This run uses the ASAP7 PDK with modified .lib files. The gates' delay, capacitance and power values were changed, so the results differ from those of the original ASAP7. The other PDK files (.lef, .gds, wire RC) are unchanged.

File: src/rtl/mem_bus_responder_pkg.sv
// mcDefs: shared constants and state encoding for the main-bus memory responder.
package mcDefs;

   localparam int BUSWIDTH = 16;
   localparam int MEMSIZE  = 256;
   localparam int PAGEBITS = 4;
   localparam int BURSTLEN = 4;
   localparam int BEATW    = $clog2(BURSTLEN);

   typedef enum logic [1:0] {IDLE, RD, WR} respState_t;

endpackage

File: src/rtl/mem_bus_responder_if.sv
// Processor-side multiplexed main bus: address phase strobe, direction,
// shared address/write-data input and the responder's read-data return path.
interface mem_bus_responder_if #(
   parameter int BUSWIDTH = mcDefs::BUSWIDTH
);

   logic                AddrValid;
   logic                rw;
   logic [BUSWIDTH-1:0] AddrDataIn;
   logic [BUSWIDTH-1:0] AddrDataOut;
   logic                AddrDataOE;

   modport master (
      output AddrValid,
      output rw,
      output AddrDataIn,
      input  AddrDataOut,
      input  AddrDataOE
   );

   modport slave (
      input  AddrValid,
      input  rw,
      input  AddrDataIn,
      output AddrDataOut,
      output AddrDataOE
   );

endinterface

File: src/rtl/mem_bus_responder_burst_ctr.sv
// mem_burst_ctr: burst base address register plus beat counter. The array
// address is base + beat, wrapping modulo the array depth (power of two).
module mem_burst_ctr
   import mcDefs::*;
#(
   parameter int ADDRWIDTH = 8
) (
   input  logic                 clk,
   input  logic                 resetN,
   input  logic                 load,
   input  logic                 inc,
   input  logic                 clear,
   input  logic [ADDRWIDTH-1:0] loadAddr,
   output logic [ADDRWIDTH-1:0] addr,
   output logic                 lastBeat
);

   logic [ADDRWIDTH-1:0] r_base;
   logic [BEATW-1:0]     r_beat;

   // Base is captured on an accepted address phase; beat walks the burst.
   always_ff @(posedge clk or negedge resetN) begin
      if (!resetN) begin
         r_base <= '0;
         r_beat <= '0;
      end else if (load) begin
         r_base <= loadAddr;
         r_beat <= '0;
      end else if (clear) begin
         r_beat <= '0;
      end else if (inc) begin
         r_beat <= r_beat + BEATW'(1);
      end
   end

   assign addr     = r_base + ADDRWIDTH'(r_beat);
   assign lastBeat = (r_beat == BEATW'(BURSTLEN - 1));

endmodule

File: src/rtl/mem_bus_responder.sv
// mem_bus_responder: main-bus target for one address page. An accepted
// address phase starts a fixed 4-beat read or write burst to the memory array.
// Optional feature macro: MEM_BUS_RESP_PROTOCHK_EN enables the sticky protErr
// flag for address strobes seen mid-burst; otherwise protErr is tied low.
module mem_bus_responder #(
   parameter int                  BUSWIDTH  = mcDefs::BUSWIDTH,
   parameter int                  MEMSIZE   = mcDefs::MEMSIZE,
   parameter int                  PAGEBITS  = mcDefs::PAGEBITS,
   parameter logic [PAGEBITS-1:0] PAGE      = '0,
   localparam int                 ADDRWIDTH = $clog2(MEMSIZE)
) (
   input  logic                 clk,
   input  logic                 resetN,
   mem_bus_responder_if.slave   bus,
   output logic [ADDRWIDTH-1:0] Addr,
   output logic [BUSWIDTH-1:0]  DataIn,
   input  logic [BUSWIDTH-1:0]  DataOut,
   output logic                 rdEn,
   output logic                 wrEn,
   output logic                 protErr
);

   mcDefs::respState_t r_state;
   mcDefs::respState_t w_nextState;

   logic w_pageHit;
   logic w_load;
   logic w_inc;
   logic w_clear;
   logic w_lastBeat;

   // Address bits between the page field and the word address select nothing.
   logic w_unused;
   assign w_unused = &{1'b0, bus.AddrDataIn[BUSWIDTH-PAGEBITS-1:ADDRWIDTH]};

   assign w_pageHit = (bus.AddrDataIn[BUSWIDTH-1 -: PAGEBITS] == PAGE);

   mem_burst_ctr #(
      .ADDRWIDTH (ADDRWIDTH)
   ) u_burst_ctr (
      .clk      (clk),
      .resetN   (resetN),
      .load     (w_load),
      .inc      (w_inc),
      .clear    (w_clear),
      .loadAddr (bus.AddrDataIn[ADDRWIDTH-1:0]),
      .addr     (Addr),
      .lastBeat (w_lastBeat)
   );

   // State register; async reset aborts any burst in progress.
   always_ff @(posedge clk or negedge resetN) begin
      if (!resetN) r_state <= mcDefs::IDLE;
      else         r_state <= w_nextState;
   end

   // Next state, counter control and all array/bus outputs decoded from state.
   always_comb begin
      w_nextState     = r_state;
      w_load          = 1'b0;
      w_inc           = 1'b0;
      w_clear         = 1'b0;
      rdEn            = 1'b0;
      wrEn            = 1'b0;
      DataIn          = '0;
      bus.AddrDataOut = '0;
      bus.AddrDataOE  = 1'b0;
      case (r_state)
         mcDefs::IDLE: begin
            if (bus.AddrValid && w_pageHit) begin
               w_load      = 1'b1;
               w_nextState = bus.rw ? mcDefs::RD : mcDefs::WR;
            end
         end
         mcDefs::RD: begin
            rdEn            = 1'b1;
            bus.AddrDataOE  = 1'b1;
            bus.AddrDataOut = DataOut;
            if (w_lastBeat) begin
               w_clear     = 1'b1;
               w_nextState = mcDefs::IDLE;
            end else begin
               w_inc = 1'b1;
            end
         end
         mcDefs::WR: begin
            wrEn   = 1'b1;
            DataIn = bus.AddrDataIn;
            if (w_lastBeat) begin
               w_clear     = 1'b1;
               w_nextState = mcDefs::IDLE;
            end else begin
               w_inc = 1'b1;
            end
         end
         default: begin
            w_nextState = mcDefs::IDLE;
         end
      endcase
   end

`ifdef MEM_BUS_RESP_PROTOCHK_EN
   logic r_protErr;

   // Sticky flag: an address strobe arrived while a burst was running.
   always_ff @(posedge clk or negedge resetN) begin
      if (!resetN)                                        r_protErr <= 1'b0;
      else if (bus.AddrValid && (r_state != mcDefs::IDLE)) r_protErr <= 1'b1;
   end

   assign protErr = r_protErr;
`else
   assign protErr = 1'b0;
`endif

endmodule

File: src/flat_wrapper.sv
// flat-port wrapper written by rule: the top's interface ports become plain ports
module mem_bus_responder_flat 
#(
   parameter int                  BUSWIDTH  = mcDefs::BUSWIDTH,
   parameter int                  MEMSIZE   = mcDefs::MEMSIZE,
   parameter int                  PAGEBITS  = mcDefs::PAGEBITS,
   parameter logic [PAGEBITS-1:0] PAGE      = '0,
   localparam int                 ADDRWIDTH = $clog2(MEMSIZE)
)
  (clk, resetN, Addr, DataIn, DataOut, rdEn, wrEn, protErr, bus_AddrValid, bus_rw, bus_AddrDataIn, bus_AddrDataOut, bus_AddrDataOE);
  mem_bus_responder_if #(.BUSWIDTH(BUSWIDTH)) bus_i ();
  input  logic clk;
  input  logic resetN;
  output logic [ADDRWIDTH-1:0] Addr;
  output logic [BUSWIDTH-1:0] DataIn;
  input  logic [BUSWIDTH-1:0] DataOut;
  output logic rdEn;
  output logic wrEn;
  output logic protErr;
  input wire logic [$bits(bus_i.AddrValid)-1:0] bus_AddrValid;
  input wire logic [$bits(bus_i.rw)-1:0] bus_rw;
  input wire logic [$bits(bus_i.AddrDataIn)-1:0] bus_AddrDataIn;
  output wire logic [$bits(bus_i.AddrDataOut)-1:0] bus_AddrDataOut;
  output wire logic [$bits(bus_i.AddrDataOE)-1:0] bus_AddrDataOE;
  assign bus_i.AddrValid = bus_AddrValid;
  assign bus_i.rw = bus_rw;
  assign bus_i.AddrDataIn = bus_AddrDataIn;
  assign bus_AddrDataOut = bus_i.AddrDataOut;
  assign bus_AddrDataOE = bus_i.AddrDataOE;
  mem_bus_responder #(.BUSWIDTH(BUSWIDTH), .MEMSIZE(MEMSIZE), .PAGEBITS(PAGEBITS), .PAGE(PAGE)) u_core (.clk(clk), .resetN(resetN), .bus(bus_i), .Addr(Addr), .DataIn(DataIn), .DataOut(DataOut), .rdEn(rdEn), .wrEn(wrEn), .protErr(protErr));
endmodule
File: config.mk
export PLATFORM = asap7
export DESIGN_NAME = mem_bus_responder_flat
export DESIGN_NICKNAME = d
export VERILOG_FILES = /design/src/rtl/mem_bus_responder_pkg.sv /design/src/rtl/mem_bus_responder_if.sv /design/src/rtl/mem_bus_responder_burst_ctr.sv /design/src/rtl/mem_bus_responder.sv /design/src/flat_wrapper.sv
export SDC_FILE = /design/constraint.sdc
export NUM_CORES = 1
export LEC_CHECK = 0
export ABC_AREA = 1
export CAP_MARGIN = 20
export CORE_MARGIN = 2
export CORE_UTILIZATION = 55
export CORNER = WC
export DETAILED_ROUTE_END_ITERATION = 10
export DONT_BUFFER_PORTS = 1
export PLACE_DENSITY_LB_ADDON = 0.05
export SLEW_MARGIN = 20
export SYNTH_ARGS = -nofsm -noshare
export SYNTH_HDL_FRONTEND = slang
export SYNTH_HIERARCHICAL = 1
export SYNTH_MINIMUM_KEEP_SIZE = 0
export SYNTH_SLANG_ARGS = --single-unit
export WC_NLDM_LIB_FILES = /design/modified/asap7sc7p5t_AO_RVT_SS_nldm_211120.lib /design/modified/asap7sc7p5t_INVBUF_RVT_SS_nldm_220122.lib /design/modified/asap7sc7p5t_OA_RVT_SS_nldm_211120.lib /design/modified/asap7sc7p5t_SIMPLE_RVT_SS_nldm_211120.lib /design/modified/asap7sc7p5t_SEQ_RVT_SS_nldm_220123.lib
File: constraint.sdc
# times in ps, capacitances in fF
create_clock -name clk -period 450 [get_ports clk]
set_input_delay 22.5 -clock clk [delete_from_list [all_inputs] [get_ports clk]]
set_output_delay 22.5 -clock clk [all_outputs]
set_load 5 [all_outputs]
File: asap7_excerpts/config.mk
# Excerpt of asap7/config.mk
# A value set with ?= is a default, which the design's own settings replace.
export DONT_USE_CELLS          = *x1p*_ASAP7* *xp*_ASAP7*
export DONT_USE_CELLS          += SDF* ICG*
export MIN_ROUTING_LAYER       ?= M2
export MIN_CLK_ROUTING_LAYER   ?= M4
export MAX_ROUTING_LAYER       ?= M7
File: asap7_excerpts/tech.lef
# Excerpt of asap7/lef/asap7_tech_1x_201209.lef
LAYER M2
  TYPE ROUTING ;
  DIRECTION HORIZONTAL ;
  WIDTH 0.018 ;
  PITCH 0.045 0.036 ;
END M2
LAYER M3
  TYPE ROUTING ;
  DIRECTION VERTICAL ;
  PITCH 0.036 ;
  WIDTH 0.018 ;
END M3
LAYER M4
  TYPE ROUTING ;
  DIRECTION HORIZONTAL ;
  PITCH 0.048 ;
  WIDTH 0.024 ;
END M4
LAYER M5
  TYPE ROUTING ;
  DIRECTION VERTICAL ;
  PITCH 0.048 ;
  WIDTH 0.024 ;
END M5
LAYER M6
  TYPE ROUTING ;
  DIRECTION HORIZONTAL ;
  PITCH 0.064 ;
  WIDTH 0.032 ;
END M6
LAYER M7
  TYPE ROUTING ;
  DIRECTION VERTICAL ;
  PITCH 0.064 ;
  WIDTH 0.032 ;
  TYPE ROUTING ;
  DIRECTION VERTICAL ;
END M7
# Excerpt of asap7/lef/asap7sc7p5t_28_R_1x_220121a.lef
SITE asap7sc7p5t
  CLASS CORE ;
  SIZE 0.054 BY 0.270 ;
END asap7sc7p5t
File: asap7_excerpts/setRC.tcl
# Excerpt of asap7/setRC.tcl
# Resistance in kohm and capacitance in fF, per um of wire. Final timing uses extracted values instead.
set_layer_rc -layer M2 -resistance 4.62311E-02 -capacitance 1.84542E-01
set_layer_rc -layer M3 -resistance 3.63251E-02 -capacitance 1.53955E-01
set_layer_rc -layer M4 -resistance 2.03083E-02 -capacitance 1.89434E-01
set_layer_rc -layer M5 -resistance 1.93005E-02 -capacitance 1.71593E-01
set_layer_rc -layer M6 -resistance 1.18619E-02 -capacitance 1.76146E-01
set_layer_rc -layer M7 -resistance 1.25311E-02 -capacitance 1.47030E-01
set_wire_rc -signal -resistance 3.23151E-02 -capacitance 1.73323E-01
set_wire_rc -clock -resistance 5.13971E-02 -capacitance 1.44549E-01
File: asap7_excerpts/modified/cells.lib
/* modified .lib: these are not the original PDK's values */
/* An excerpt, not the whole library; the values are the modified ones that the flow read. Cells:
   for some kinds of gate, the type with the most total area after synthesis of run 1. It also
   covers part of the worst setup path after synthesis of run 1. Some of that path's arcs have their
   delay table, with only the index points near the path's slews and loads. Where several tables fit
   an arc's edges, the slowest sets its delay; tables that set no delay on this path are left out.
   Further tables are examples, with their first few index points only. Units and nominal
   conditions, the same in each file, are given once. Other cells, attributes and tables are
   omitted. */
/* /design/modified/asap7sc7p5t_AO_RVT_SS_nldm_211120.lib (modified) */
library (asap7sc7p5t_AO_RVT_SS_nldm_211120) {
  delay_model : table_lookup;
  capacitive_load_unit (1,ff);
  leakage_power_unit : "1pW";
  time_unit : "1ps";
  voltage_unit : "1V";
  nom_voltage : 0.63;
  lu_table_template (delay_template_7x7_x1) {
    variable_1 : input_net_transition;
    variable_2 : total_output_net_capacitance;
  }
  cell (AO21x1_ASAP7_75t_R) {
    area : 0.08748;
    leakage_power () {
      value : 1946.6;
    }
    pin (Y) {
      direction : output;
      function : "(A1 * A2) + (B)";
      max_capacitance : 46.08;
      timing () {
        related_pin : "A1";
        timing_sense : positive_unate;
        timing_type : combinational;
        cell_rise (delay_template_7x7_x1) {
          index_1 ("5, 10");
          index_2 ("0.72, 1.44");
          values ( \
            "25.2663, 30.6428", \
            "26.5593, 31.939" \
          );
        }
      }
    }
    pin (A1) {
      direction : input;
      capacitance : 0.344719;
      rise_capacitance : 0.344719;
      fall_capacitance : 0.33973;
    }
    pin (A2) {
      direction : input;
      capacitance : 0.353929;
      rise_capacitance : 0.353769;
      fall_capacitance : 0.353929;
    }
    pin (B) {
      direction : input;
      capacitance : 0.354524;
      rise_capacitance : 0.351978;
      fall_capacitance : 0.354524;
    }
  }
}
/* /design/modified/asap7sc7p5t_INVBUF_RVT_SS_nldm_220122.lib (modified) */
library (asap7sc7p5t_INVBUF_RVT_SS_nldm_211120) {
  lu_table_template (delay_template_7x7_x1) {
    variable_1 : input_net_transition;
    variable_2 : total_output_net_capacitance;
  }
  power_lut_template (power_template_7x7_x1) {
    variable_1 : input_transition_time;
    variable_2 : total_output_net_capacitance;
  }
  cell (BUFx2_ASAP7_75t_R) {
    area : 0.0729;
    leakage_power () {
      value : 2545.97;
    }
    pin (Y) {
      direction : output;
      function : "A";
      max_capacitance : 92.16;
      timing () {
        related_pin : "A";
        timing_sense : positive_unate;
        timing_type : combinational;
        cell_rise (delay_template_7x7_x1) {
          index_1 ("5, 10");
          index_2 ("1.44, 2.88");
          values ( \
            "22.4545, 27.3284", \
            "24.1999, 29.0956" \
          );
        }
      }
      internal_power () {
        related_pin : "A";
        rise_power (power_template_7x7_x1) {
          index_1 ("5, 10");
          index_2 ("1.44, 2.88, 5.76");
          values ( \
            "0.160213, 0.16751, 0.173221", \
            "0.157998, 0.165051, 0.170822" \
          );
        }
      }
    }
    pin (A) {
      direction : input;
      capacitance : 0.369745;
      rise_capacitance : 0.369745;
      fall_capacitance : 0.369654;
    }
  }
  cell (INVx1_ASAP7_75t_R) {
    area : 0.04374;
    leakage_power () {
      value : 756.659;
    }
    pin (Y) {
      direction : output;
      function : "!A";
      max_capacitance : 46.08;
      timing () {
        related_pin : "A";
        timing_sense : negative_unate;
        timing_type : combinational;
        cell_rise (delay_template_7x7_x1) {
          index_1 ("5, 10");
          index_2 ("0.72, 1.44");
          values ( \
            "10.8303, 15.9394", \
            "12.759, 17.9034" \
          );
        }
      }
    }
    pin (A) {
      direction : input;
      capacitance : 0.381986;
      rise_capacitance : 0.381986;
      fall_capacitance : 0.381554;
    }
  }
}
/* /design/modified/asap7sc7p5t_OA_RVT_SS_nldm_211120.lib (modified) */
library (asap7sc7p5t_OA_RVT_SS_nldm_211120) {
  lu_table_template (delay_template_7x7_x1) {
    variable_1 : input_net_transition;
    variable_2 : total_output_net_capacitance;
  }
  cell (OA21x2_ASAP7_75t_R) {
    area : 0.10206;
    leakage_power () {
      value : 3668.65;
    }
    pin (Y) {
      direction : output;
      function : "(A1 * B) + (A2 * B)";
      max_capacitance : 92.16;
      timing () {
        related_pin : "A1";
        timing_sense : positive_unate;
        timing_type : combinational;
        cell_rise (delay_template_7x7_x1) {
          index_1 ("5, 10, 20");
          index_2 ("1.44, 2.88");
          values ( \
            "39.2565, 46.7993", \
            "41.2469, 48.8002", \
            "45.7349, 53.2522" \
          );
        }
      }
    }
    pin (A1) {
      direction : input;
      capacitance : 0.374494;
      rise_capacitance : 0.371082;
      fall_capacitance : 0.374494;
    }
    pin (A2) {
      direction : input;
      capacitance : 0.396335;
      rise_capacitance : 0.396335;
      fall_capacitance : 0.395766;
    }
    pin (B) {
      direction : input;
      capacitance : 0.388074;
      rise_capacitance : 0.388074;
      fall_capacitance : 0.383649;
    }
  }
}
/* /design/modified/asap7sc7p5t_SIMPLE_RVT_SS_nldm_211120.lib (modified) */
library (asap7sc7p5t_SIMPLE_RVT_SS_nldm_211120) {
  lu_table_template (delay_template_7x7_x1) {
    variable_1 : input_net_transition;
    variable_2 : total_output_net_capacitance;
  }
  power_lut_template (power_template_7x7_x1) {
    variable_1 : input_transition_time;
    variable_2 : total_output_net_capacitance;
  }
  cell (AND3x1_ASAP7_75t_R) {
    area : 0.08748;
    leakage_power () {
      value : 1643.5;
    }
    pin (Y) {
      direction : output;
      function : "(A * B * C)";
      max_capacitance : 46.08;
      timing () {
        related_pin : "A";
        timing_sense : positive_unate;
        timing_type : combinational;
        cell_rise (delay_template_7x7_x1) {
          index_1 ("5, 10");
          index_2 ("0.72, 1.44");
          values ( \
            "34.952, 41.3103", \
            "36.2714, 42.5922" \
          );
        }
      }
      internal_power () {
        related_pin : "C";
        rise_power (power_template_7x7_x1) {
          index_1 ("5, 10, 20");
          index_2 ("0.72, 1.44, 2.88");
          values ( \
            "0.0953098, 0.0988515, 0.102493", \
            "0.0930352, 0.0964983, 0.100136", \
            "0.0898668, 0.0931106, 0.0966706" \
          );
        }
      }
    }
    pin (A) {
      direction : input;
      capacitance : 0.422474;
      rise_capacitance : 0.421225;
      fall_capacitance : 0.422474;
    }
    pin (B) {
      direction : input;
      capacitance : 0.393572;
      rise_capacitance : 0.393572;
      fall_capacitance : 0.386528;
    }
    pin (C) {
      direction : input;
      capacitance : 0.392964;
      rise_capacitance : 0.392964;
      fall_capacitance : 0.384558;
    }
  }
  cell (FAx1_ASAP7_75t_R) {
    area : 0.20412;
    leakage_power () {
      value : 4224.88;
    }
    pin (CON) {
      direction : output;
      function : "(!A * !B) + (!A * !CI) + (!B * !CI)";
      max_capacitance : 46.08;
      timing () {
        related_pin : "CI";
        timing_sense : negative_unate;
        timing_type : combinational;
        when : "(!A * B)";
        cell_rise (delay_template_7x7_x1) {
          index_1 ("40, 80");
          index_2 ("2.88, 5.76");
          values ( \
            "69.7055, 108.312", \
            "82.7265, 121.7" \
          );
        }
      }
    }
    pin (SN) {
      direction : output;
      function : "(A * B * !CI) + (A * !B * CI) + (!A * B * CI) + (!A * !B * !CI)";
      max_capacitance : 46.08;
    }
    pin (A) {
      direction : input;
      capacitance : 1.34514;
      rise_capacitance : 1.34514;
      fall_capacitance : 1.3425;
    }
    pin (B) {
      direction : input;
      capacitance : 1.47182;
      rise_capacitance : 1.471;
      fall_capacitance : 1.47182;
    }
    pin (CI) {
      direction : input;
      capacitance : 1.11688;
      rise_capacitance : 1.1132;
      fall_capacitance : 1.11688;
    }
  }
  cell (NAND2x1_ASAP7_75t_R) {
    area : 0.08748;
    leakage_power () {
      value : 1325.87;
    }
    pin (Y) {
      direction : output;
      function : "(!A) + (!B)";
      max_capacitance : 46.08;
      timing () {
        related_pin : "A";
        timing_sense : negative_unate;
        timing_type : combinational;
        cell_rise (delay_template_7x7_x1) {
          index_1 ("80, 160, 320");
          index_2 ("0.72, 1.44");
          values ( \
            "42.3623, 51.0631", \
            "57.5483, 69.4856", \
            "78.7481, 94.8558" \
          );
        }
      }
    }
    pin (A) {
      direction : input;
      capacitance : 0.832409;
      rise_capacitance : 0.832409;
      fall_capacitance : 0.803178;
    }
    pin (B) {
      direction : input;
      capacitance : 0.832;
      rise_capacitance : 0.831917;
      fall_capacitance : 0.832;
    }
  }
  cell (NOR2x1_ASAP7_75t_R) {
    area : 0.08748;
    leakage_power () {
      value : 1731.24;
    }
    pin (Y) {
      direction : output;
      function : "(!A * !B)";
      max_capacitance : 46.08;
    }
    pin (A) {
      direction : input;
      capacitance : 0.817978;
      rise_capacitance : 0.79439;
      fall_capacitance : 0.817978;
    }
    pin (B) {
      direction : input;
      capacitance : 0.831419;
      rise_capacitance : 0.831419;
      fall_capacitance : 0.82992;
    }
  }
  cell (NOR3x2_ASAP7_75t_R) {
    area : 0.2916;
    pin (Y) {
      direction : output;
      function : "(!A * !B * !C)";
      max_capacitance : 92.16;
      timing () {
        related_pin : "C";
        timing_sense : negative_unate;
        timing_type : combinational;
        cell_fall (delay_template_7x7_x1) {
          index_1 ("80, 160");
          index_2 ("2.88, 5.76");
          values ( \
            "62.2551, 75.1456", \
            "87.406, 104.948" \
          );
        }
      }
    }
    pin (A) {
      direction : input;
      capacitance : 2.17799;
      rise_capacitance : 2.17799;
      fall_capacitance : 2.17122;
    }
    pin (B) {
      direction : input;
      capacitance : 2.12001;
      rise_capacitance : 2.06278;
      fall_capacitance : 2.12001;
    }
    pin (C) {
      direction : input;
      capacitance : 1.94898;
      rise_capacitance : 1.87443;
      fall_capacitance : 1.94898;
    }
  }
  cell (TIEHIx1_ASAP7_75t_R) {
    area : 0.04374;
    leakage_power () {
      value : 1.71535;
    }
    pin (H) {
      direction : output;
      function : "1";
    }
  }
  cell (XOR2x1_ASAP7_75t_R) {
    area : 0.17496;
    pin (Y) {
      direction : output;
      function : "(A * !B) + (!A * B)";
      max_capacitance : 46.08;
      timing () {
        related_pin : "A";
        timing_sense : positive_unate;
        timing_type : combinational;
        when : "!B";
        cell_rise (delay_template_7x7_x1) {
          index_1 ("40, 80, 160");
          index_2 ("2.88, 5.76");
          values ( \
            "51.2502, 70.0439", \
            "60.088, 78.8645", \
            "72.3884, 90.99" \
          );
        }
      }
    }
    pin (A) {
      direction : input;
      capacitance : 1.25275;
      rise_capacitance : 1.25275;
      fall_capacitance : 1.23823;
    }
    pin (B) {
      direction : input;
      capacitance : 1.25959;
      rise_capacitance : 1.25959;
      fall_capacitance : 1.21829;
    }
  }
  cell (XOR2x2_ASAP7_75t_R) {
    area : 0.16038;
    leakage_power () {
      value : 3159.87;
    }
    pin (Y) {
      direction : output;
      function : "(A * !B) + (!A * B)";
      max_capacitance : 92.16;
    }
    pin (A) {
      direction : input;
      capacitance : 0.754057;
      rise_capacitance : 0.697321;
      fall_capacitance : 0.754057;
    }
    pin (B) {
      direction : input;
      capacitance : 0.802029;
      rise_capacitance : 0.802029;
      fall_capacitance : 0.794905;
    }
  }
}
/* /design/modified/asap7sc7p5t_SEQ_RVT_SS_nldm_220123.lib (modified) */
library (asap7sc7p5t_SEQ_RVT_SS_nldm_220123) {
  lu_table_template (delay_template_7x7) {
    variable_1 : input_net_transition;
    variable_2 : total_output_net_capacitance;
  }
  power_lut_template (passive_power_template_7x1) {
    variable_1 : input_transition_time;
  }
  cell (DFFASRHQNx1_ASAP7_75t_R) {
    area : 0.37908;
    leakage_power () {
      value : 5245.75;
    }
    pin (QN) {
      direction : output;
      function : "IQN";
      max_capacitance : 46.08;
      timing () {
        related_pin : "CLK";
        timing_sense : non_unate;
        timing_type : rising_edge;
        cell_rise (delay_template_7x7) {
          index_1 ("5, 10");
          index_2 ("1.44, 2.88");
          values ( \
            "86.0482, 99.9351", \
            "87.9606, 101.844" \
          );
        }
      }
    }
    pin (CLK) {
      direction : input;
      capacitance : 0.416623;
      rise_capacitance : 0.416623;
      fall_capacitance : 0.41606;
      internal_power () {
        when : "(!D * !RESETN * !SETN * !QN)";
        rise_power (passive_power_template_7x1) {
          index_1 ("5, 10, 20");
          values ( \
            "0.34812, 0.345541, 0.341458" \
          );
        }
      }
    }
    pin (D) {
      direction : input;
      capacitance : 0.506699;
      rise_capacitance : 0.506699;
      fall_capacitance : 0.500825;
    }
    pin (RESETN) {
      direction : input;
      capacitance : 0.675864;
      rise_capacitance : 0.675864;
      fall_capacitance : 0.673023;
    }
    pin (SETN) {
      direction : input;
      capacitance : 0.985354;
      rise_capacitance : 0.985354;
      fall_capacitance : 0.984864;
    }
    ff (IQN,IQNN) {
      clear : "!SETN";
      clocked_on : "CLK";
      next_state : "!D";
      preset : "!RESETN";
    }
  }
}
(results with the modified .lib)
---- Word level (Yosys, flattened, before mapping) ----
Cells that the tools add are included.
word-level totals
  register bits ........................... 12
  output and inout port bits .............. 44
  word-level logic and storage cells ...... 33
cells by class
  add/subtract/negate cells ............... 2
  eq/ne operators ......................... 5
  muxes and demuxes ....................... 17
  reduce and logical (&&, ||, !) cells .... 6
operators by type and width
  cell                 number
  $mux 16              2
  $mux 2               6
  $add 8x2->8          1
  $mux 1               8
  $eq 2x2->1 const B   2
  $logic_not 4->1      1
  $ne 2x1->1 const B   2
  $pmux 2 s2           1
  $reduce_bool 3->1    1
  $add 2x1->2 const B  1
  $eq 2x1->1 const B   1
  $logic_not 2->1      1
  $reduce_and 2->1     1
  $reduce_or 2->1      1
  $logic_and 1x1->1    1

---- Longest topological paths before layout ----
Gate-level depths: netlist of run 1.
  word-level depth ........................ 6
  gate-level depth with buffers ........... 8
  gate-level depth less buffers ........... 7

---- Modules after synthesis ----
Netlist of run 1, hierarchy kept.
by module, submodules not included
  module             times used  cells an instance  area each (um^2)  seq. area each (um^2)
  mem_burst_ctr      1           66                 9.375             3.791
  mem_bus_responder  1           102                8.996             0.758

---- Worst setup path before layout of run 1 ----
No wires, ideal clock.
  kind .................................... register -> output
  start ................................... register u_core.u_burst_ctr.r_beat[0]
  end ..................................... output port Addr[7]
  data arrival time ....................... 410.8 ps
  slack ................................... 16.7 ps
  stages on the path, launching flop included .. 6
  path buffers ............................ 0
  cells stage by stage .................... DFFASRHQNx1 -> NOR2x1 -> FAx1 -> NOR3x2 -> NAND2x1 -> XOR2x1
between the ends
  longest elaborated chain between the ends .. 1
ends and longest elaborated chain
  item                      RTL line                           text
  start: declaration        mem_bus_responder_burst_ctr.sv:19  logic [BEATW-1:0] r_beat;
  start signal: assignment  mem_bus_responder_burst_ctr.sv:32  r_beat <= r_beat + BEATW'(1);
  $add 8x2->8               mem_bus_responder_burst_ctr.sv:36  assign addr = r_base + ADDRWIDTH'(r_beat);
  end: declaration          flat_wrapper.sv:14                 output logic [ADDRWIDTH-1:0] Addr;
Every way passes these cells.

---- Worst setup path in the final report of run 1 ----
  start ................................... register u_core.u_burst_ctr.r_base[0]
  end ..................................... output port Addr[5]
between the ends
  longest elaborated chain between the ends .. 1
ends and longest elaborated chain
  item                      RTL line                           text
  start: declaration        mem_bus_responder_burst_ctr.sv:18  logic [ADDRWIDTH-1:0] r_base;
  start signal: assignment  mem_bus_responder_burst_ctr.sv:27  r_base <= loadAddr;
  $add 8x2->8               mem_bus_responder_burst_ctr.sv:36
Every way passes these cells.

---- Cells and area after synthesis of run 1, for the excerpt's cell types ----
cells by type
  library cell      number  total area (um^2)
  DFFASRHQNx1       12      4.549
  BUFx2             47      3.426
  AND3x1            36      3.149
  NOR2x1            15      1.312
  XOR2x2            5       0.802
  AO21x1            8       0.700
  NAND2x1           4       0.350
  INVx1             7       0.306
  OA21x2            3       0.306
  NOR3x2            1       0.292
  FAx1              1       0.204
  XOR2x1            1       0.175
  TIEHIx1           2       0.087
  other types (13)  26      2.712
  total             168     18.371

---- Worst setup path after synthesis of run 1, arc by arc ----
No wires, ideal clock.
launch
  kind .................................... register -> output
  launch clock arrival .................... 0.0 ps
arcs
  library cell  arc        edges         slew at the input (ps)  fanout  load (fF)  arc delay (ps)
  DFFASRHQNx1   CLK -> QN  rise -> rise  0.0                     4       2.67       96.0
  NOR2x1        A -> Y     rise -> fall  60.9                    1       1.12       43.0
  FAx1          CI -> CON  fall -> rise  41.6                    3       3.07       72.8
  NOR3x2        C -> Y     rise -> fall  123.1                   5       4.04       82.0
  NAND2x1       A -> Y     fall -> rise  80.9                    1       1.25       49.0
  XOR2x1        A -> Y     rise -> rise  53.4                    1       5.00       68.0
at the end point
  data arrival time ....................... 410.8 ps
  required time ........................... 427.5 ps
  slack ................................... 16.7 ps

(results with the modified .lib)
==> impl_metrics.ini, run 1 <==
[floorplanning]
io_pins = 80
rows = 20
core_area_um2 = 30.9
start_util = 0.594
dieHeight_um = 9.78
die-width_um = 9.78
fp.dieArea_um2 = 95.6

[timing]
hold_violations = 0
fmax_mhz = 2260
worst_slack_ps = 6.92
period_needed_ps = 443
rsz0062_at_grt = yes
relSlewSlack = 0.696
holdWs_ps = 6.73
final-setup-viol-count = 0
finalSetupTns_ps = 0
fin_skew_ps = 3.05
min_period_over_period = 0.985
report.final.slew_viol_count = 0
worstMarginPinSlew_ps = 97.4

[detailed_routing]
drtIter0Drc = 13
first_pass_iters = 2
ant_nets = 0
vias = 1253
avgRoutedWirePerCell_um = 2.18
viasPerCell = 6.27
drt_drc_violations_left = 0
drt_wl_total_um = 435

[yosys]
yosysSeqAreaShare = 0.248
synth_seq_cells = 12
synth_area_um2 = 18.4
ys_types = 26
yosys_warnings = 34
syn_avg_cell_area_um2 = 0.109
postSynthCellCount = 168

[critical_path]
critPathLaunchType = flip-flop
crit_fanout = 4
path_class = reg2out
crit_path_end_kind = output port
crit_path_frequent_cell = BUFx6f
cp_data_required_time_ps = 428
cp_cell_sequence = NOR2x1 -> FAx1 -> BUFx6f -> NOR3x2 -> BUFx6f -> NAND2x2 -> XOR2x2
cp.arrival_ps = 421
crit_slowest_cell = DFFASRHQNx1
cp_slowest_stage_delay_ps = 115

[power]
power_leakage_uw = 0.252
switching_share = 0.427
p_int_uw = 188
vdd_drop_max_v = 0.00999
clkPwrFrac = 0.042
combPwrFrac = 0.693
power.share.sequential = 0.265
p_per_area_mw_per_mm2 = 16800
netSwitchingPower_uw = 140

[worst_hold_path]
holdCritPathClass = in2async

[clocking]
ctsLongestPathBuffers = 2
cts_made_buffers = 3
clock_latency_ps = 52
cts-root-buf = BUFx2
path_clk_slew_ps = 30
htree_levels = 1
cts_num_sinks = 12
cts_tree = built

[layout]
nFillCells = 181
seqCellArea_um2 = 4.55
syn2layout_area_growth_pct = 6.19
instances_no_fill = 200
diodes = 0
drive_above_1_share = 0.350
multi_input_area_um2 = 9.05
layout.nets = 199
postLayoutCoreUtil = 0.631

[global_routing]
grt_pass1_vias = 1217
grt_max_degree = 20
grtUsageTotal = 0.0532
grt_pass1_wl_um = 656
grt.overflow.total = 0

[run_status]
status = complete, no violations

[placement]
portBuffers = 0
gp_congestion = 0.500
post-place-ws_ps = -2.99
dp_cells = 174
hpwl_um = 361

[run]
maxCapViolations = 0
-- metal layers --
metal	vias up	track usage	routed length, um
M7	-	0	0
M6	0	0	0
M5	0	0.0338	39
M4	48	0.0357	58
M3	115	0.0995	204
M2	630	0.0946	132
M1	460	-	-
-- cell type report --
type / count / share of cell area
Clock buffer: 3 / 0.0112
Inverter: 13 / 0.0381
Multi-Input combinational cell: 87 / 0.464
Sequential cell: 12 / 0.233
Tap cell: 40 / 0.0598
Tie cell: 13 / 0.0291
Timing Repair Buffer: 32 / 0.164
-- cells in the final DEF, fill, tap and decap left out, drive strengths merged --
| cell | instances |
|---|---|
| TIEHI | 12 |
| XOR2 | 6 |
| AND3 | 36 |
| NAND2 | 6 |
| NAND3 | 1 |
| NOR2 | 15 |
| NOR3 | 2 |
| OA21 | 3 |
| INV | 13 |
| TIELO | 1 |
| FA | 1 |
| AOI21 | 5 |
| DFFASRHQN | 12 |
| OAI21 | 1 |
| AND4 | 1 |
| BUF | 35 |
| AND2 | 2 |
| AO21 | 8 |
-- worst max-delay path, delay by kind of cell, from the launching register on --
family | cells | cell delay, ps
buffers and inverters | 2 | 69
adder cells (fa/ha/maj) | 1 | 36
flip-flops | 1 | 115
XOR/XNOR | 1 | 67
AND/OR/NAND/NOR | 3 | 78
-- repair_timing --
item,4_1_cts,5_1_grt
setup buffers,3,0
pin swaps,2,6
hold buffers,20,0
endpoints found under the setup margin,5,3
hold endpoints to repair,22,0
resized for setup,0,2
-- synth_stat cells --
cell          n  share of area
INVx1         7          0.017
OAI21x1       1         0.0063
NOR3x1        1         0.0087
NOR2x1       15          0.071
AOI21x1       5          0.032
BUFx2        47           0.19
INVx5         2          0.011
NOR3x2        1          0.016
AO21x1        8          0.038
AND3x1       36           0.17
AND2x2        1         0.0048
DFFASRHQNx1  12           0.25
TIEHIx1       2         0.0048
FAx1          1          0.011
BUFx4f        2          0.013
XOR2x1        1         0.0095
BUFx3         4          0.019
AND2x4        1         0.0079
OA21x2        3          0.017
NAND2x1       4          0.019
NAND3x1       1         0.0087
XOR2x2        5          0.044
NAND2x2       2          0.016
TIELOx1       1         0.0024
INVx2         4          0.013
AND4x1        1         0.0056
-- power groups by stage --
stage / Sequential [uW] / Clock (uW) / Combinational (uW)
after floorplan: 86.5 / 0 / 201
after global placement: 88.0 / 0 / 202
after detailed placement: 88.4 / 0 / 204
after CTS: 87.3 / 13.9 / 228
after global routing: 88.4 / 14.6 / 236
final: 87.0 / 13.7 / 228
-- path summary, 6_finish.rpt --
path,slack [ps],endpoint,cells after the start,startpoint
max in group asynchronous,418,u_core/u_burst_ctr/r_base[6],3,resetN
min,7,u_core/u_burst_ctr/r_base[2],3,resetN
max reg2reg,48,u_core/u_burst_ctr/r_beat[0],7,u_core/r_state[1]
min reg2reg,96,u_core/u_burst_ctr/r_beat[1],1,u_core/u_burst_ctr/r_beat[1]
min in group clk,8,u_core/r_state[1],4,bus_AddrValid
max,7,Addr[5],7,u_core/u_burst_ctr/r_base[0]
-- metrics by stage --
stage               total power, uW  cell area (um^2)
floorplan                       288              18.8
global placement                290              17.3
detailed placement              292              17.3
CTS                             329              19.4
global route                    339              19.5
finish                          328              19.5
-- state kept, by name, summed over array words and instances, names as in the netlist --
name                       flops
u_core/u_burst_ctr/r_beat      2
u_core/u_burst_ctr/r_base      8
u_core/r_state                 2
-- kinds of logic after synthesis --
logic type,share of synthesized area
adders and majority gates,0.0111
and+or+nand+nor,0.329
buffers and inverters,0.259
DFF,0.248
xor gates and xnor gates,0.0532
other,0.00714
AOI/OAI and AO/OA,0.0929
Note: power is estimated with default switching activity, not from simulation.
==> inputs of run 2 (changes only) <==
--- a/config.mk
+++ b/config.mk
@@ -7,6 +7,7 @@
 export LEC_CHECK = 0
 export ABC_AREA = 1
 export CAP_MARGIN = 20
+export CORE_ASPECT_RATIO = 0.6
 export CORE_MARGIN = 2
 export CORE_UTILIZATION = 55
 export CORNER = WC
(results with the modified .lib)
==> run 2 against run 1 <==
  * Via count is 1.5% higher
  * Clock power is 64% higher
  * Combinational power hardly changed
  * Design area is 1.0% lower
  * Clock skew is 0.17 ps higher
  * Worst hold slack worse by 0.43 ps
  * Worst setup slack better by 0.87 ps
  * Core utilization is 1.3 points higher
  * Critical path type unchanged
==> impl_metrics.ini, run 2 (synthesis results as in run 1) <==
[detailed_routing]
drtIter0Drc = 47
m2_length_um = 154
drt_wl_total_um = 445
wl_m4_um = 72
ant_nets = 0
first_pass_iters = 4
vias = 1272
route.m3.wl_um = 180
viasPerCell = 6.66
avgRoutedWirePerCell_um = 2.33
drt_drc_violations_left = 0

[critical_path]
crit_slowest_cell = DFFASRHQNx1
crit_family = flip-flops
cp_cell_sequence = NOR2x1 -> FAx1 -> BUFx6f -> NOR3x2 -> BUFx6f -> NAND2x1 -> XOR2x2
cp_slowest_stage_delay_ps = 114
r2r-start = u_core/r_state[1]
critPathLaunchType = flip-flop
reg2reg_slack_ps = 64
r2r_cells = 8
endpoint = Addr[6]
cp_data_required_time_ps = 428
crit_path_start = u_core/u_burst_ctr/r_base[0]
crit_fanout = 4
cp.arrival_ps = 420
worstReg2RegEnd = u_core/u_burst_ctr/r_beat[0]
crit_path_frequent_cell = BUFx6f
crit_path_end_kind = output port
cp.buffers_inverters = 2
crit_cells = 7
path_class = reg2out

[timing]
period_needed_ps = 442
worstMarginPinSlew_ps = 93.4
rsz0062_at_grt = yes
finalSetupTns_ps = 0
worst_slack_ps = 7.79
holdWs_ps = 6.30
min_period_over_period = 0.983
report.final.slew_viol_count = 0
hold_violations = 0
relSlewSlack = 0.708
final-setup-viol-count = 0
fin_skew_ps = 3.21
fmax_mhz = 2260

[clocking]
htree_levels = 1
cts-root-buf = BUFx2
ctsLongestPathBuffers = 2
cts_num_sinks = 12
cts_resized = 0
clock_latency_ps = 53
path_clk_slew_ps = 31
cts_tree = built
cts_made_buffers = 3

[layout]
multi_input_area_um2 = 8.94
mostFrequentLayoutCells = AND3x1, BUFx2, NOR2x1
postLayoutCoreUtil = 0.644
largest_register_ffs = 8
diodes = 0
drive_above_1_share = 0.342
syn2layout_area_growth_pct = 5.08
final_common_cell = AND3x1
layout.nets = 199
nFillCells = 161
top_regs = u_core/u_burst_ctr/r_base x8, u_core/r_state x2, u_core/u_burst_ctr/r_beat x2
regMostFlops = u_core/u_burst_ctr/r_base
seqCellArea_um2 = 4.55

[floorplanning]
core_area_um2 = 30.0
io_pins = 80
start_util = 0.613
fp.dieArea_um2 = 97.2
die-width_um = 11.5
rows = 15
dieHeight_um = 8.48

[worst_hold_path]
holdCritPathClass = in2async

[placement]
gp_congestion = 0.530
portBuffers = 0
hpwl_um = 361
post-place-ws_ps = 2.95

[power]
vdd_drop_max_v = 0.00352
clkPwrFrac = 0.067
netSwitchingPower_uw = 140
p_per_area_mw_per_mm2 = 17400
power.share.sequential = 0.253
finalPower_uw = 337
p_int_uw = 196
combPwrFrac = 0.680
switching_share = 0.416
power_leakage_uw = 0.256

[run]
maxCapViolations = 0

[run_status]
status = complete, no violations

[global_routing]
grt_max_degree = 23
grt_pass1_wl_um = 677
grt.overflow.total = 0
grtUsageTotal = 0.0559
grt_pass1_vias = 1205
-- run 2: changes by cell type in the layout (fill, tap and decap cells not counted), sizes merged --
cell / delta
BUF: +1
-- run 2: per-stage QoR --
| step | instance area (um^2) | instances |
|---|---|---|
| after floorplan | 18.8 | 178 |
| after global placement | 16.8 | 163 |
| after detailed placement | 16.8 | 163 |
| after CTS | 19.2 | 190 |
| after global routing | 19.3 | 191 |
| final | 19.3 | 191 |
-- run 2: layer usage --
layer	global-route usage	vias up	share of wire
M2	0.109	641	0.35
M4	0.0426	45	0.16
M5	0.0289	0	0.083
M3	0.0962	126	0.40
M1	-	460	-
M6	0	0	0
M7	0	-	0
-- run 2: area by class of cell --
| class | instances | area share |
|---|---|---|
| timing repair buffer | 32 | 0.166 |
| tie | 13 | 0.0295 |
| clock buffer | 4 | 0.0219 |
| inverter | 13 | 0.0385 |
| tap | 30 | 0.0453 |
| sequential | 12 | 0.236 |
| multi-input combinational | 87 | 0.463 |
-- run 2: timing repair --
item,4_1_cts,5_1_grt
pin swaps,2,3
setup endpoints to repair,5,3
hold buffers,20,0
setup buffers,3,1
gates cloned,0,0
hold endpoints to repair,22,0
-- run 2: power groups by stage --
stage	sequential [uW]	combinational [uW]	clock (uW)
2_1_floorplan	86.5	201	0
3_3_place_gp	86.7	202	0
3_5_place_dp	86.7	204	0
4_1_cts	85.5	227	22.6
5_1_grt	86.3	239	23.2
6_report	85.3	229	22.4
-- run 2: worst reg2reg max path: cells and delay by family, from the launching register on --
| kind | cells | stage delay [ps] |
|---|---|---|
| and+or+nand+nor | 3 | 86 |
| DFF | 1 | 89 |
| buffers and inverters | 3 | 86 |
| AOI/OAI and AO/OA | 2 | 97 |
-- run 2: how the worst min path moves through the flow --
stage / startpoint / end / slack [ps]
2_1_floorplan: resetN / u_core/r_state[0] / -7
3_3_place_gp: resetN / u_core/u_burst_ctr/r_base[3] / -6
3_5_place_dp: resetN / u_core/u_burst_ctr/r_base[3] / -6
4_1_cts: resetN / u_core/u_burst_ctr/r_base[6] / 5
5_1_grt: resetN / u_core/u_burst_ctr/r_beat[1] / 6
6_report: resetN / u_core/u_burst_ctr/r_base[1] / 6
